**config.mk**
```make
export PLATFORM = ihp-sg13g2
export DESIGN_NAME = fetch_sequencer
export DESIGN_NICKNAME = d
export VERILOG_FILES = /design/src/rtl/cpu_pkg.sv /design/src/rtl/fetch_sequencer_pc_register.sv /design/src/rtl/fetch_sequencer.sv
export SDC_FILE = /design/constraint.sdc
export NUM_CORES = 1
export LEC_CHECK = 0
export BUFFER_PORTS_ARGS = -buffer_cell sg13g2_buf_2
export CORE_ASPECT_RATIO = 0.5
export CORE_MARGIN = 24
export CORE_UTILIZATION = 45
export CTS_BUF_LIST = sg13g2_buf_8
export DETAILED_ROUTE_END_ITERATION = 8
export PLACE_DENSITY = 0.71
export SETUP_SLACK_MARGIN = 0.05
export SLEW_MARGIN = 20
export SYNTH_ARGS = -nofsm -noshare
export SYNTH_HDL_FRONTEND = slang
export SYNTH_SLANG_ARGS = --single-unit
```
**constraint.sdc**
```tcl
create_clock -name clk -period 1.5 [get_ports clk]
set_input_delay 0.3 -clock clk [delete_from_list [all_inputs] [get_ports clk]]
set_output_delay 0.3 -clock clk [all_outputs]
set_load 0.01 [all_outputs]
```
**src/rtl/cpu_pkg.sv**
```systemverilog
// Shared CPU front-end constants and the fetch sequencer state type.
package cpu_pkg;

    localparam int unsigned PM_ADDR_W = 10;
    localparam int unsigned INST_W    = 32;
    localparam logic [31:0] HALT_INST = 32'hFFFF_FFFF;

    typedef enum logic [1:0] {
        ST_IDLE  = 2'd0,
        ST_FETCH = 2'd1,
        ST_HOLD  = 2'd2,
        ST_HALT  = 2'd3
    } fetch_state_e;

endpackage

```
**src/rtl/fetch_sequencer_pc_register.sv**
```systemverilog
// Program counter: synchronous load, increment and natural wrap at 2^W.
module pc_register #(
    parameter int unsigned W = 10
) (
    input  logic         clk,
    input  logic         reset,
    input  logic         load_i,
    input  logic [W-1:0] load_addr_i,
    input  logic         inc_i,
    output logic [W-1:0] pc_o
);

    logic [W-1:0] pc_q, pc_d;

    always_comb begin
        pc_d = pc_q;
        if (load_i) begin
            pc_d = load_addr_i;
        end else if (inc_i) begin
            pc_d = pc_q + W'(1);
        end
    end

    always_ff @(posedge clk) begin
        if (reset) begin
            pc_q <= '0;
        end else begin
            pc_q <= pc_d;
        end
    end

    assign pc_o = pc_q;

endmodule

```
**src/rtl/fetch_sequencer.sv**
```systemverilog
// Instruction fetch sequencer: launches program-memory reads from pc and
// delivers them over a valid/ready handshake with stall, redirect and halt.
module fetch_sequencer #(
    parameter int unsigned           PM_ADDR_W = cpu_pkg::PM_ADDR_W,
    parameter int unsigned           INST_W    = cpu_pkg::INST_W,
    parameter logic [INST_W-1:0]     HALT_INST = INST_W'(cpu_pkg::HALT_INST)
) (
    input  logic                 clk,
    input  logic                 reset,
    input  logic                 run,
    input  logic                 redirect,
    input  logic [PM_ADDR_W-1:0] redirect_addr,
    output logic [PM_ADDR_W-1:0] pm_addr,
    input  logic [INST_W-1:0]    pm_inst,
    output logic [INST_W-1:0]    inst,
    output logic [PM_ADDR_W-1:0] inst_pc,
    output logic                 inst_valid,
    input  logic                 inst_ready,
    output logic                 halted
);

    import cpu_pkg::*;

    fetch_state_e         state_q, state_d;
    logic                 pending_q, pending_d;
    logic [PM_ADDR_W-1:0] pending_pc_q, pending_pc_d;
    logic [INST_W-1:0]    hold_inst_q, hold_inst_d;
    logic [PM_ADDR_W-1:0] hold_pc_q, hold_pc_d;

    logic [PM_ADDR_W-1:0] pc;
    logic                 pc_load;
    logic                 pc_inc;
    logic                 launch;
    logic                 xfer;
    logic                 xfer_halt;

    pc_register #(
        .W (PM_ADDR_W)
    ) u_pc (
        .clk         (clk),
        .reset       (reset),
        .load_i      (pc_load),
        .load_addr_i (redirect_addr),
        .inc_i       (pc_inc),
        .pc_o        (pc)
    );

    assign pm_addr   = pc;
    assign xfer      = inst_valid && inst_ready;
    assign xfer_halt = xfer && (inst == HALT_INST);

    always_ff @(posedge clk) begin
        if (reset) begin
            state_q      <= ST_IDLE;
            pending_q    <= 1'b0;
            pending_pc_q <= '0;
            hold_inst_q  <= '0;
            hold_pc_q    <= '0;
        end else begin
            state_q      <= state_d;
            pending_q    <= pending_d;
            pending_pc_q <= pending_pc_d;
            hold_inst_q  <= hold_inst_d;
            hold_pc_q    <= hold_pc_d;
        end
    end

    always_comb begin
        state_d      = state_q;
        pending_d    = pending_q;
        pending_pc_d = pending_pc_q;
        hold_inst_d  = hold_inst_q;
        hold_pc_d    = hold_pc_q;
        launch       = 1'b0;
        pc_load      = 1'b0;
        pc_inc       = 1'b0;

        case (state_q)
            ST_IDLE: begin
                if (run) begin
                    state_d = ST_FETCH;
                end
            end
            ST_FETCH: begin
                if (pending_q && !inst_ready) begin
                    // Memory output only lasts one cycle: park it before it is overwritten.
                    hold_inst_d = pm_inst;
                    hold_pc_d   = pending_pc_q;
                    pending_d   = 1'b0;
                    state_d     = ST_HOLD;
                end else if (run) begin
                    launch = 1'b1;
                end else begin
                    pending_d = 1'b0;
                    state_d   = ST_IDLE;
                end
            end
            ST_HOLD: begin
                if (inst_ready) begin
                    if (run) begin
                        launch  = 1'b1;
                        state_d = ST_FETCH;
                    end else begin
                        state_d = ST_IDLE;
                    end
                end
            end
            default: begin
            end
        endcase

        if (launch) begin
            pending_d    = 1'b1;
            pending_pc_d = pc;
            pc_inc       = 1'b1;
        end

        // A delivered halt word beats a same-cycle redirect.
        if (xfer_halt) begin
            state_d   = ST_HALT;
            pending_d = 1'b0;
            pc_inc    = 1'b0;
        end else if (redirect && (state_q != ST_HALT)) begin
            state_d   = ST_FETCH;
            pending_d = 1'b0;
            pc_load   = 1'b1;
            pc_inc    = 1'b0;
        end
    end

    always_comb begin
        inst_valid = 1'b0;
        inst       = hold_inst_q;
        inst_pc    = hold_pc_q;
        halted     = 1'b0;
        case (state_q)
            ST_FETCH: begin
                inst_valid = pending_q;
                inst       = pm_inst;
                inst_pc    = pending_pc_q;
            end
            ST_HOLD: begin
                inst_valid = 1'b1;
            end
            ST_HALT: begin
                halted = 1'b1;
            end
            default: begin
            end
        endcase
    end

endmodule

```
==> Word level (Yosys, flattened, before mapping) <==
Index checks and enable logic that the tools add are counted.
{ "op_classes": {"addsub": 1, "n_mul": 0, "n_div": 0, "magnitude_cmp": 0, "n_eq_ne": 9, "shift": 0, "mux": 27, "bitwise_logic": 0, "reduce_logical": 13} }
{ "op_table": {"columns": ["operator", "count"], "rows": [
  ["== test 32 bit (second input constant)", 1],
  ["two-way mux 32 bit", 1],
  ["two-way mux 10 bit", 3],
  ["two-way mux 1 bit", 14],
  ["two-way mux 2 bit", 6],
  ["adder 10 x 1 -> 10 bit (second input constant)", 1],
  ["inequality test 4 bit (second input constant)", 2],
  ["case mux 2 bit (3 select lines)", 1],
  ["inequality test 5 bit (second input constant)", 1],
  ["nonzero test 5 bit", 1],
  ["== test 2 bit (second input constant)", 2],
  ["logical AND 1 bit", 4],
  ["case mux 1 bit (2 select lines)", 2],
  ["AND reduction 2 bit", 2],
  ["AND reduction 4 bit", 1],
  ["nonzero test 2 bit", 2],
  ["inequality test 3 x 1 -> 1 bit (second input constant)", 1],
  ["OR reduction 3 bit", 1],
  ["== test 2 x 1 -> 1 bit (second input constant)", 1],
  ["logical NOT 2 bit", 1],
  ["inequality test 2 bit (second input constant)", 1],
  ["logical NOT 1 bit", 1]
]} }
{ "totals": {"register_bits": 65, "latch_bits": 0, "ram_bits": 0, "rom_bits": 0, "in_bits": 47, "out_inout_bits": 54, "wordCells": 56, "mem_count": 0} }

==> Logic depth before layout (Yosys ltp) <==
Gate-level depths: netlist of the first run.
{ "logic_depth": {"depth_word": 9, "mapped_depth": 9, "ltp_nobuf": 6} }

==> Modules after synthesis <==
Synthesis of the first run repeated with hierarchy kept, for this count alone.
{ "hier_totals": {"cells_unflattened": 408, "hier_area_um2": 6546.2} }
{ "by_module_without_submodules": {"columns": ["module", "n_inst", "cells_each", "area_each_um2", "seq_area_each_um2"], "rows": [
  ["fetch_sequencer", 1, 336, 5466.7, 2694.4],
  ["pc_register", 1, 72, 1079.6, 489.9]
]} }

==> Worst setup path before layout of the first run <==
No wires, ideal clock.
{ "synth_timing": {"path_kind": "input to register", "from": "input port pm_inst[23]", "to": "register state_q[1]", "setup_ps": 116, "arrival_ps": 1211, "required_ps": 1384, "slack_ps": 173, "stages": 7, "path_buffers": 1, "path_cell_list": "nand4_1 -> nor4_1 -> a22oi_1 -> nor4_2 -> buf_8 -> nand3b_1 -> and2_1"} }
{ "synth_via": {"elab_chain_len": 5, "elab_cells_between_ends": 9, "classes_between": "eq/ne (4); mux (2); reduce/logical (3)"} }
{ "synth_lines": {"columns": ["element", "line", "rtl"], "rows": [
  ["from (decl)", "fetch_sequencer.sv:14", "input logic [INST_W-1:0] pm_inst,"],
  ["two-way mux 32 bit (*)", "fetch_sequencer.sv:136", "case (state_q)"],
  ["== test 32 bit (*)", "fetch_sequencer.sv:50", "assign xfer_halt = xfer && (inst == HALT_INST);"],
  ["logical AND 1 bit (*)", "fetch_sequencer.sv:50", null],
  ["inequality test 5 bit (no source line), or another cell as far along", null, null],
  ["AND reduction 4 bit (no source line)", null, null],
  ["to (signal assigned)", "fetch_sequencer.sv:60", "state_q <= state_d;"],
  ["to (decl)", "fetch_sequencer.sv:24", "fetch_state_e state_q, state_d;"]
]} }
Every way passes the cells marked *; elsewhere a longest branch is shown, timed or not.
A chain may end at the register's enable or synchronous reset.

==> Worst setup path in the final report of the first run <==
{ "layout_timing": {"from": "register state_q[0]", "to": "register u_pc.pc_q[9] (netlist: u_pc.pc_o[9])"} }
{ "layout_via": {"elab_chain_len": 6, "elab_cells_between_ends": 17, "classes_between": "eq/ne (4); mux (9); reduce/logical (4)"} }
{ "layout_lines": {"columns": ["element", "line", "rtl"], "rows": [
  ["== test 2 x 1 -> 1 bit / == test 2 bit (equally long branches)", "fetch_sequencer.sv:78, fetch_sequencer.sv:136", null],
  ["two-way mux 32 bit, or another cell as far along", "fetch_sequencer.sv:136", null],
  ["== test 32 bit, or another cell as far along", "fetch_sequencer.sv:50", null],
  ["logical AND 1 bit / two-way mux 1 bit (equally long branches)", "fetch_sequencer.sv:50, fetch_sequencer.sv:123", null],
  ["two-way mux 1 bit", "fetch_sequencer.sv:119", "if (xfer_halt) begin"],
  ["two-way mux 10 bit / nonzero test 2 bit (equally long branches)", null, null],
  ["to (signal assigned)", "fetch_sequencer_pc_register.sv:28", "pc_q <= pc_d;"],
  ["to (decl)", "fetch_sequencer_pc_register.sv:13", "logic [W-1:0] pc_q, pc_d;"]
]} }
Several ways; a longest one is shown, not always the timed one.

==> results.md, run 1 <==
* Cell Chain, Critical Path: nor2b_2 -> buf_2 -> a22oi_1 -> buf_8 -> buf_1 -> nor3_2 -> nand3_1 -> a21o_1 -> a21oi_1
* Worst hold path class: in -> reg
* Outcome: complete, but fails checks
* Number of port buffers at 100
* Clk buf depth at 2
* Setup TNS Final at 0 ns
* Metal4 usage at 0%
* Ratio of cells with drive above 1 in the final layout at between 20% and 30%
* Metal2 Track Usage GR at 18.2%
* Fillers at between 700 and 800
* Antenna violations before repair at 0
* GRT overflow at 0
* Clk_skew at 0.00170 ns
* Crit Path Class: reg -> reg
* Syn_area_per_cell at between 15 and 20 sq um
* Global Route Metal3 Usage at 10.8%
* Row count at 22
* Max-slew headroom at approximately nine tenths
* Overall Power at around 4.2 mW
* Gate Count Post-Synth at approximately 430
* CP Launch Type: flop
* Final count of hold timing violations at 0
* Sequential share of the synthesized area at 46.8%
* Final WL at about 16000 um
* Crit share post-route at 93.0%
* Dpl hpwl at about 12000 um
* Chip Width at around 220 um
* Max Cap Violations at 0
* WL/cell at about 23 um
* Pre-CTS setup slack at -0.0996 ns
* Clock slew at reported path FFs at approximately 0.030 ns
* Die height at between 100 and 150 um
* Max-fanout violation count at 1
* Antenna diode count at 0
* Die area at 30000 sq um
* Most Used Layer, Global Route: Metal2
* ANT nets after route at 0
* Leakage at 376 nW
* CP max stage delay at ~0.20 ns
* CTS tree: done
* GRT Util Overall at under 10%
* Cell area after synthesis at between 6000 and 7000 sq um
* Initial cell density of the core at 47.1%
* First-pass GRT wire length at ~24000 um
* Max VDD drop at 0.00720 V
* Count of unique library cells instantiated by Yosys at 29
* DR vias/cell at roughly 5.3
* Worst-margin pin slew at about 0.20 ns
* Pin count of the biggest net entering global routing at 17
* Final min period at roughly 1.4 ns
* RD Place Congestion at 0.507
* Failing checks: fanout limit
* Setup violations, final at 0
* Drt drc at 0
* Crit. End Element: flop
* I/O Pins at 101
* Min-delay src: pm_inst[13]
* Register area at around 3200 sq um
* Fmax at between 0.7 and 0.8 GHz
* Post-route setup slack at around 0.10 ns
* Clk Latency, worst-skew pair at about 0.23 ns
* Critical Path AT at 1.50 ns
* Core area at between 10000 and 15000 sq um
* Cells after DPL at 630
* RSZ-0062 raised after global routing: yes
* H-tree depth at 4
* CP max stage cell: nor2b_2
* Yosys reg bits at 65
* Crit path max fanout at 5
* Area of the multi-input gates at ~3300 sq um
* Synth-to-layout area growth at 35.6%
* TritonCTS Sinks at 65
* Ys Warns at 1
* Non-filler cells, final at 680
* N_taps at 0
* Pwr dens at 453 nW/um^2
* Routed via count at 3631
* Initial DRC Count at around 300
* Num CTS Buffers at 17
* Critical Path RT at between 1.5 and 2 ns
* Drt pass-1 iters at 4
* R2R Path Start: state_q[0]
* Vias in the first global route at 3751
* Final #Nets at about 700
* CTS Root Cell: buf_8
* CP startpoint: state_q[0]
* Pins Over Slew Limit at 0
[state kept, by name, summed over array words and instances, names as in the netlist]
name,cells
u_pc.pc_o,10
pending_q,1
state_q,2
pending_pc_q,10
hold_pc_q,10
hold_inst_q,32
[final cells by class]
class,instances,area share (%)
sequential,65,34.6
tie,65,5.11
timing repair buffer,183,19.3
inverter,7,0.413
clock buffer,17,4.35
multi-input combinational,328,35.4
clock inverter,15,0.885
[critical path: cells and delay by family (launching register included)]
family	cells	cell delay [ns]
AO/OA/AOI/OAI	3	0.29
buffers and inverters	3	0.34
flip-flops	1	0.18
AND/OR/NAND/NOR	3	0.47
[cells in the final DEF, fill, tap and decap left out, drive strengths merged, types with 6 or more instances in the layout]
cell	instances
dfrbpq	65
nand4	13
inv	22
tiehi	65
o21ai	15
buf	200
nor4	6
mux2	42
or2	8
a21oi	68
nor2	19
a22oi	10
nand2	117
[cells by family after synthesis]
family,share of synthesized area (%)
other,0.107
AO/OA/AOI/OAI,13.4
buffers and inverters,5.44
multiplexers,11.2
flip-flops,46.8
AND/OR/NAND/NOR,23.1
[cells in the mapped netlist (all sizes together)]
master,instances,area (sq um)
nor3,5,67.1
and4,1,14.5
mux2,42,762
and2,5,45.4
inv,7,38.1
nand3b,2,25.4
buf,33,332
dfrbpq,65,3180
nand3,5,45.4
nor4,6,87.1
a21o,4,50.8
nand2b,3,32.7
nand2,117,849
nor2b,5,49.0
o21ai,15,136
or2,8,72.6
nor2,19,142
nand4,13,142
a21oi,68,617
a22oi,10,108
tiehi,1,7.26
[routing by layer]
layer,up-vias,routed length [um]
Metal3,37,6580
Metal2,1637,8900
Metal4,0,206
Metal5,-,0
Metal1,1957,-
[final timing paths]
| check | endpoint | slack, ns | depth (start not counted) |
|---|---|---|---|
| max | u_pc.pc_o[9] | 0.10 | 9 |
| max reg2reg | u_pc.pc_o[9] | 0.10 | 9 |
| min | hold_inst_q[13] | 0.26 | 3 |
| min reg2reg | hold_pc_q[9] | 0.29 | 2 |
[stage by stage]
stage,utilization (%),hold WS (ns),instance area (sq um)
3_3_place_gp,58.2,0.283,8410
4_1_cts,61.8,0.242,8930
6_report,63.9,0.256,9230
2_1_floorplan,-,0.277,7270
5_1_grt,63.9,0.236,9230
3_5_place_dp,58.2,0.286,8410
[where the power goes]
part,internal (mW),total (mW),switching (mW)
combinational,0.200,0.398,0.198
sequential,2.38,2.40,0.0178
clock,0.853,1.39,0.532
total,3.44,4.18,0.748
[what timing repair did]
item                                    4_1_cts  5_1_grt
resized for setup                             7       23
hold buffers                                  0        0
pin swaps                                     0       13
endpoints found under the setup margin       25       49
setup buffers                                 2       16
No activity file was read; power rests on OpenSTA's default activity.
==> inputs of run 2 (changes only) <==
Settings changed: CORE_UTILIZATION 45 to 50, PLACE_DENSITY 0.71 to 0.78.
==> results.md, run 2 (synthesized netlist as in run 1, its figures left out) <==
* Pins Over Slew Limit at 0
* Non-filler cells, final at a little under 700
* Most frequent cells in the layout: nand2_1 (117), buf_2 (114), a21oi_1 (68), tiehi (65), dfrbpq_1 (64)
* Ratio of cells with drive above 1 in the final layout at between 20% and 30%
* Metal2 Wirelength at around 9100 um
* Reg power frac at between 50% and 60%
* Antenna violations before repair at 0
* Worst-margin pin slew at roughly 0.24 ns
* Max-slew headroom at about nine tenths
* H-tree depth at 4
* CP Launch Type: flop
* WL/cell at 23.3 um
* Pin count of the biggest net entering global routing at 17
* Chip Width at 213 um
* Leakage at 296 nW
* Critical Path AT at between 1 and 1.5 ns
* Design area at approximately 9100 sq um
* Crit. End Element: primary output
* Initial cell density of the core at approximately 52%
* Psw at about 0.73 mW
* Initial DRC Count at approximately 240
* Core area at around 13000 sq um
* Pwr dens at approximately 450 nW/um^2
* Clk Latency, worst-skew pair at between 0.2 and 0.25 ns
* Vias in the first global route at ~3800
* GRT Util Overall at 7.48%
* WL Metal3 at 6340 um
* Failing checks: fanout limit
* Max-fanout violation count at 1
* Cells after DPL at 638
* CTS tree: done
* Clk buf depth at 2
* Max Cap Violations at 0
* Row count at 21
* Crit share post-route at 91.7%
* Crit Path Class: reg -> out
* TritonCTS Sinks at 65
* Final WL at roughly 16000 um
* Dpl hpwl at roughly 12000 um
* DR vias/cell at between 5 and 6
* Final min period at between 1 and 1.5 ns
* Clk_skew at around 0.0054 ns
* Internal at 3.43 mW
* Switching Fraction at 17.6%
* Fmax at 0.727 GHz
* Die area at roughly 28000 sq um
* CTS Hold Bufs at 0
* Antenna diode count at 0
* Most common cell after layout, fill and taps aside: nand2_1
* Max VDD drop at approximately 0.0060 V
* Worst hold path class: in -> reg
* RD Place Congestion at 0.546
* GRT overflow at 0
* Top reg by flops: hold_inst_q
* Routed wl Metal4 at approximately 300 um
* RSZ-0062 raised after global routing: yes
* ANT nets after route at 0
* Routed via count at 3650
* Register area at 3190 sq um
* Crit path max fanout at 7
* DP Area at 8510 sq um
* Max reg flops at 32
* Outcome: complete, but fails checks
* CTS Root Cell: buf_8
* Clock slew at reported path FFs at approximately 0.030 ns
* Num CTS Buffers at 17
* I/O Pins at a little over 100
* Final count of hold timing violations at 0
* First-pass GRT wire length at approximately 24000 um
* Setup violations, final at 0
* Combinational share of power at roughly a tenth
* N_taps at 0
* Fillers at ~660
* Final #Nets at 712
* Area of the multi-input gates at 3260 sq um
* Critical Path RT at 1.20 ns
* Drt pass-1 iters at 4
* Number of port buffers at 100
* Synth-to-layout area growth at 34.4%
* Drt drc at 0
* Clock network power share at 32.9%
* Die height at about 130 um
run 2: cell count changes in the layout (fill, tap and decap cells not counted):
cell      delta
buf_1        -6
buf_16       -2
buf_2        +6
buf_4        -1
buf_8        +1
dfrbpq_1     +4
dfrbpq_2     -4
nor2b_1      -1
nor2b_2      +1
nor3_1       +1
nor3_2       -1
run 2: layout make-up:
type / instances / area share (%)
multi-input cells: 328 / 35.6
flip-flops and latches: 65 / 34.8
repair buffers: 181 / 18.7
tie cells: 65 / 5.16
clock buffers: 17 / 4.38
clock inverters: 15 / 0.893
inverters: 7 / 0.417
run 2: path summary, 6_finish.rpt:
check | startpoint | endpoint | slack (ns) | cells after the start
setup / recovery | state_q[0] | inst[3] | 0.12 | 6
setup reg to reg | state_q[1] | u_pc.pc_o[5] | 0.15 | 8
hold / removal | pm_inst[16] | hold_inst_q[16] | 0.26 | 3
hold reg to reg | hold_pc_q[9] | hold_pc_q[9] | 0.30 | 2
run 2: critical path, stage by stage, from the launching register on:
cell and delay (ns):
dfrbpq_2 0.18, nor2b_2 0.14, buf_8 0.12, buf_8 0.07, buf_8 0.08, mux2_1 0.16
buf_2 0.09
run 2: through the flow:
step | power (mW) | hold WS [ns] | TNS (ns) | setup slack (ns) | util (%)
after floorplan | 2.62 | 0.277 | 0 | 0.173 | -
after global placement | 2.78 | 0.286 | -0.233 | -0.0331 | 65.1
after detailed placement | 2.78 | 0.295 | -0.322 | -0.0488 | 65.1
after CTS | 4.16 | 0.244 | 0 | 0.0532 | 69.2
after global routing | 4.30 | 0.246 | 0 | 0.0210 | 70.0
final | 4.16 | 0.256 | 0 | 0.124 | 70.0
run 2: metal layers:
layer   track usage (%)  up-vias  share of wire [%]
Metal1                -     1954                  -
Metal2             19.8     1635                 58
Metal3             11.1       61                 40
Metal4                0        0                1.9
Metal5                0        -                  0
run 2: repair_timing:
action                     in CTS  in global routing
resized for setup               5                 13
hold endpoints to repair        0                  0
pin swaps                       0                  5
setup buffers                   5                  3
setup endpoints to repair      41                 49
run 2: power groups by stage:
stage | Combinational, mW | Clock [mW] | Sequential [mW]
finish | 0.385 | 1.37 | 2.40
global route | 0.421 | 1.47 | 2.40
CTS | 0.368 | 1.39 | 2.40
detailed placement | 0.356 | 0 | 2.42
global placement | 0.353 | 0 | 2.42
floorplan | 0.198 | 0 | 2.42
==> inputs of run 3 (changes only) <==
Settings changed: PLACE_DENSITY 0.78 to 0.76.
==> results.md, run 3 (synthesized netlist as in run 1, its figures left out) <==
* Outcome: complete, but fails checks
* Failing checks: fanout limit
* Overall Power at a little over 4 mW
* Final count of hold timing violations at 0
* CP max stage cell: nor4_2
* Worst setup endpoint: u_pc.pc_o[1]
* R2R setup slack at 0.11 ns
* GRT overflow at 0
* CP Launch Type: flop
* Vias in the first global route at 3604
* Crit Path Class: reg -> reg
* Final min period at about 1.4 ns
* Most frequent cells in the layout: nand2_1 (117), buf_2 (108), a21oi_1 (68), tiehi (65), dfrbpq_1 (61)
* Max-slew headroom at between 80% and 90%
* Final WL at 15100 um
* Chip Width at 213 um
* Ratio of cells with drive above 1 in the final layout at a little under a quarter
* R2R Path Start: hold_inst_q[0]
* GRT Util Overall at 7.10%
* Worst-margin pin slew at about 0.27 ns
* CTS Root Cell: buf_8
* Max reg flops at 32
* Most used cell, CP: nor4_2
* CP startpoint: hold_inst_q[0]
* Clock slew at reported path FFs at 0.03 ns
* First-pass GRT wire length at roughly 23000 um
* Routed via count at 3561
* TritonCTS Sinks at 65
* Cell count of the worst reg-to-reg path at 8
* Final hold slack at 0.231 ns
* N_taps at 0
* Max-fanout violation count at 1
* Number of port buffers at 100
* CP max stage delay at 0.20 ns
* Critical Path AT at about 1.5 ns
* Final #Nets at ~700
* Pwr dens at between 400 and 500 nW/um^2
* CTS Hold Bufs at 0
* Dpl hpwl at between 10000 and 15000 um
* Max Cap Violations at 0
* R2r endpoint: u_pc.pc_o[1]
* Clk buf depth at 2
* Die height at roughly 130 um
* Cell Chain, Critical Path: nand4_1 -> nor4_2 -> a22oi_1 -> nor4_2 -> buf_8 -> buf_2 -> o21ai_1 -> a21oi_1
* Core area at about 13000 sq um
* Crit. End Element: flop
* Setup violations, final at 0
* Leakage at around 310 nW
* Critical Path RT at approximately 1.6 ns
* RD Place Congestion at ~0.55
* Clk Latency, worst-skew pair at between 0.2 and 0.25 ns
* Antenna diode count at 0
* Max VDD drop at 0.00789 V
* RSZ-0062 raised after global routing: yes
* Pins Over Slew Limit at 0
* Initial DRC Count at 239
* Crit path max fanout at 7
* Pin count of the biggest net entering global routing at 17
* WL/cell at roughly 23 um
* I/O Pins at 101
* Worst hold path class: in -> reg
* Clk_skew at approximately 0.0026 ns
* Crit share post-route at roughly 93%
* Fmax at 0.719 GHz
* Drt pass-1 iters at 4
* Antenna violations before repair at 0
* Top reg by flops: hold_inst_q
* DR vias/cell at between 5 and 6
* Synth-to-layout area growth at 32.2%
* Num CTS Buffers at 17
* Row count at 21
* CTS tree: done
* Initial cell density of the core at a little over half
* Most common cell after layout, fill and taps aside: nand2_1
* H-tree depth at 4
* ANT nets after route at 0
* Die area at 27800 sq um
* Drt drc at 0
-- run 3: cell types whose count changed in the layout (fill, tap and decap cells not counted) --
cell / delta
nor2b_2: -1
buf_16: +1
buf_8: -5
nor2b_1: +1
dfrbpq_2: +3
buf_2: -6
dfrbpq_1: -3
buf_4: +4
buf_1: -11
-- run 3: through the flow --
step           instances  worst slack (ns)  cell area (sq um)  setup TNS (ns)  util, %
6_report             661             0.110               9000               0     68.9
4_1_cts              655            0.0541               8860               0     67.8
3_3_place_gp         620           -0.0974               8320          -0.834     63.7
2_1_floorplan        498             0.173               7270               0        -
3_5_place_dp         620            -0.126               8320           -1.14     63.7
5_1_grt              661           -0.0209               9000         -0.0478     68.9
-- run 3: area by class of cell --
cell class	count	area (sq um)
Tie cell	65	472
Multi-Input combinational cell	328	3260
Fill cell	657	4070
Sequential cell	65	3190
Inverter	7	38.1
Clock inverter	15	81.6
Timing Repair Buffer	164	1560
Clock buffer	17	401
-- run 3: how the worst min path moves through the flow --
| stage | from | to | cells past startpoint |
|---|---|---|---|
| final | reset | hold_pc_q[2] | 2 |
| after detailed placement | hold_pc_q[4] | hold_pc_q[4] | 2 |
| after CTS | reset | hold_pc_q[2] | 2 |
| after floorplan | hold_pc_q[8] | hold_pc_q[8] | 2 |
| after global routing | reset | hold_pc_q[2] | 2 |
| after global placement | hold_pc_q[9] | hold_pc_q[9] | 2 |
-- run 3: power by group --
part	switching [mW]	internal (mW)
Sequential	0.0186	2.38
Combinational	0.189	0.185
Clock	0.522	0.853
-- run 3: critical path, delay by kind of cell, from the launching register on --
kind / cells / cell delay (ns)
buf+inv: 2 / 0.22
simple gates: 3 / 0.56
compound gates: 3 / 0.29
flops: 1 / 0.19
-- run 3: timing repair --
| item | CTS | global route |
|---|---|---|
| setup buffers | 3 | 6 |
| resized for setup | 6 | 15 |
| gates cloned | 0 | 0 |
| pin swaps | 0 | 11 |
| setup endpoints to repair | 46 | 53 |
-- run 3: per-layer routing --
metal,routed length (um),global-route usage (%),share of wire (%)
Metal3,6330,10.9,42
Metal4,231,0,1.5
Metal5,0,0,0
Metal2,8540,18.2,57
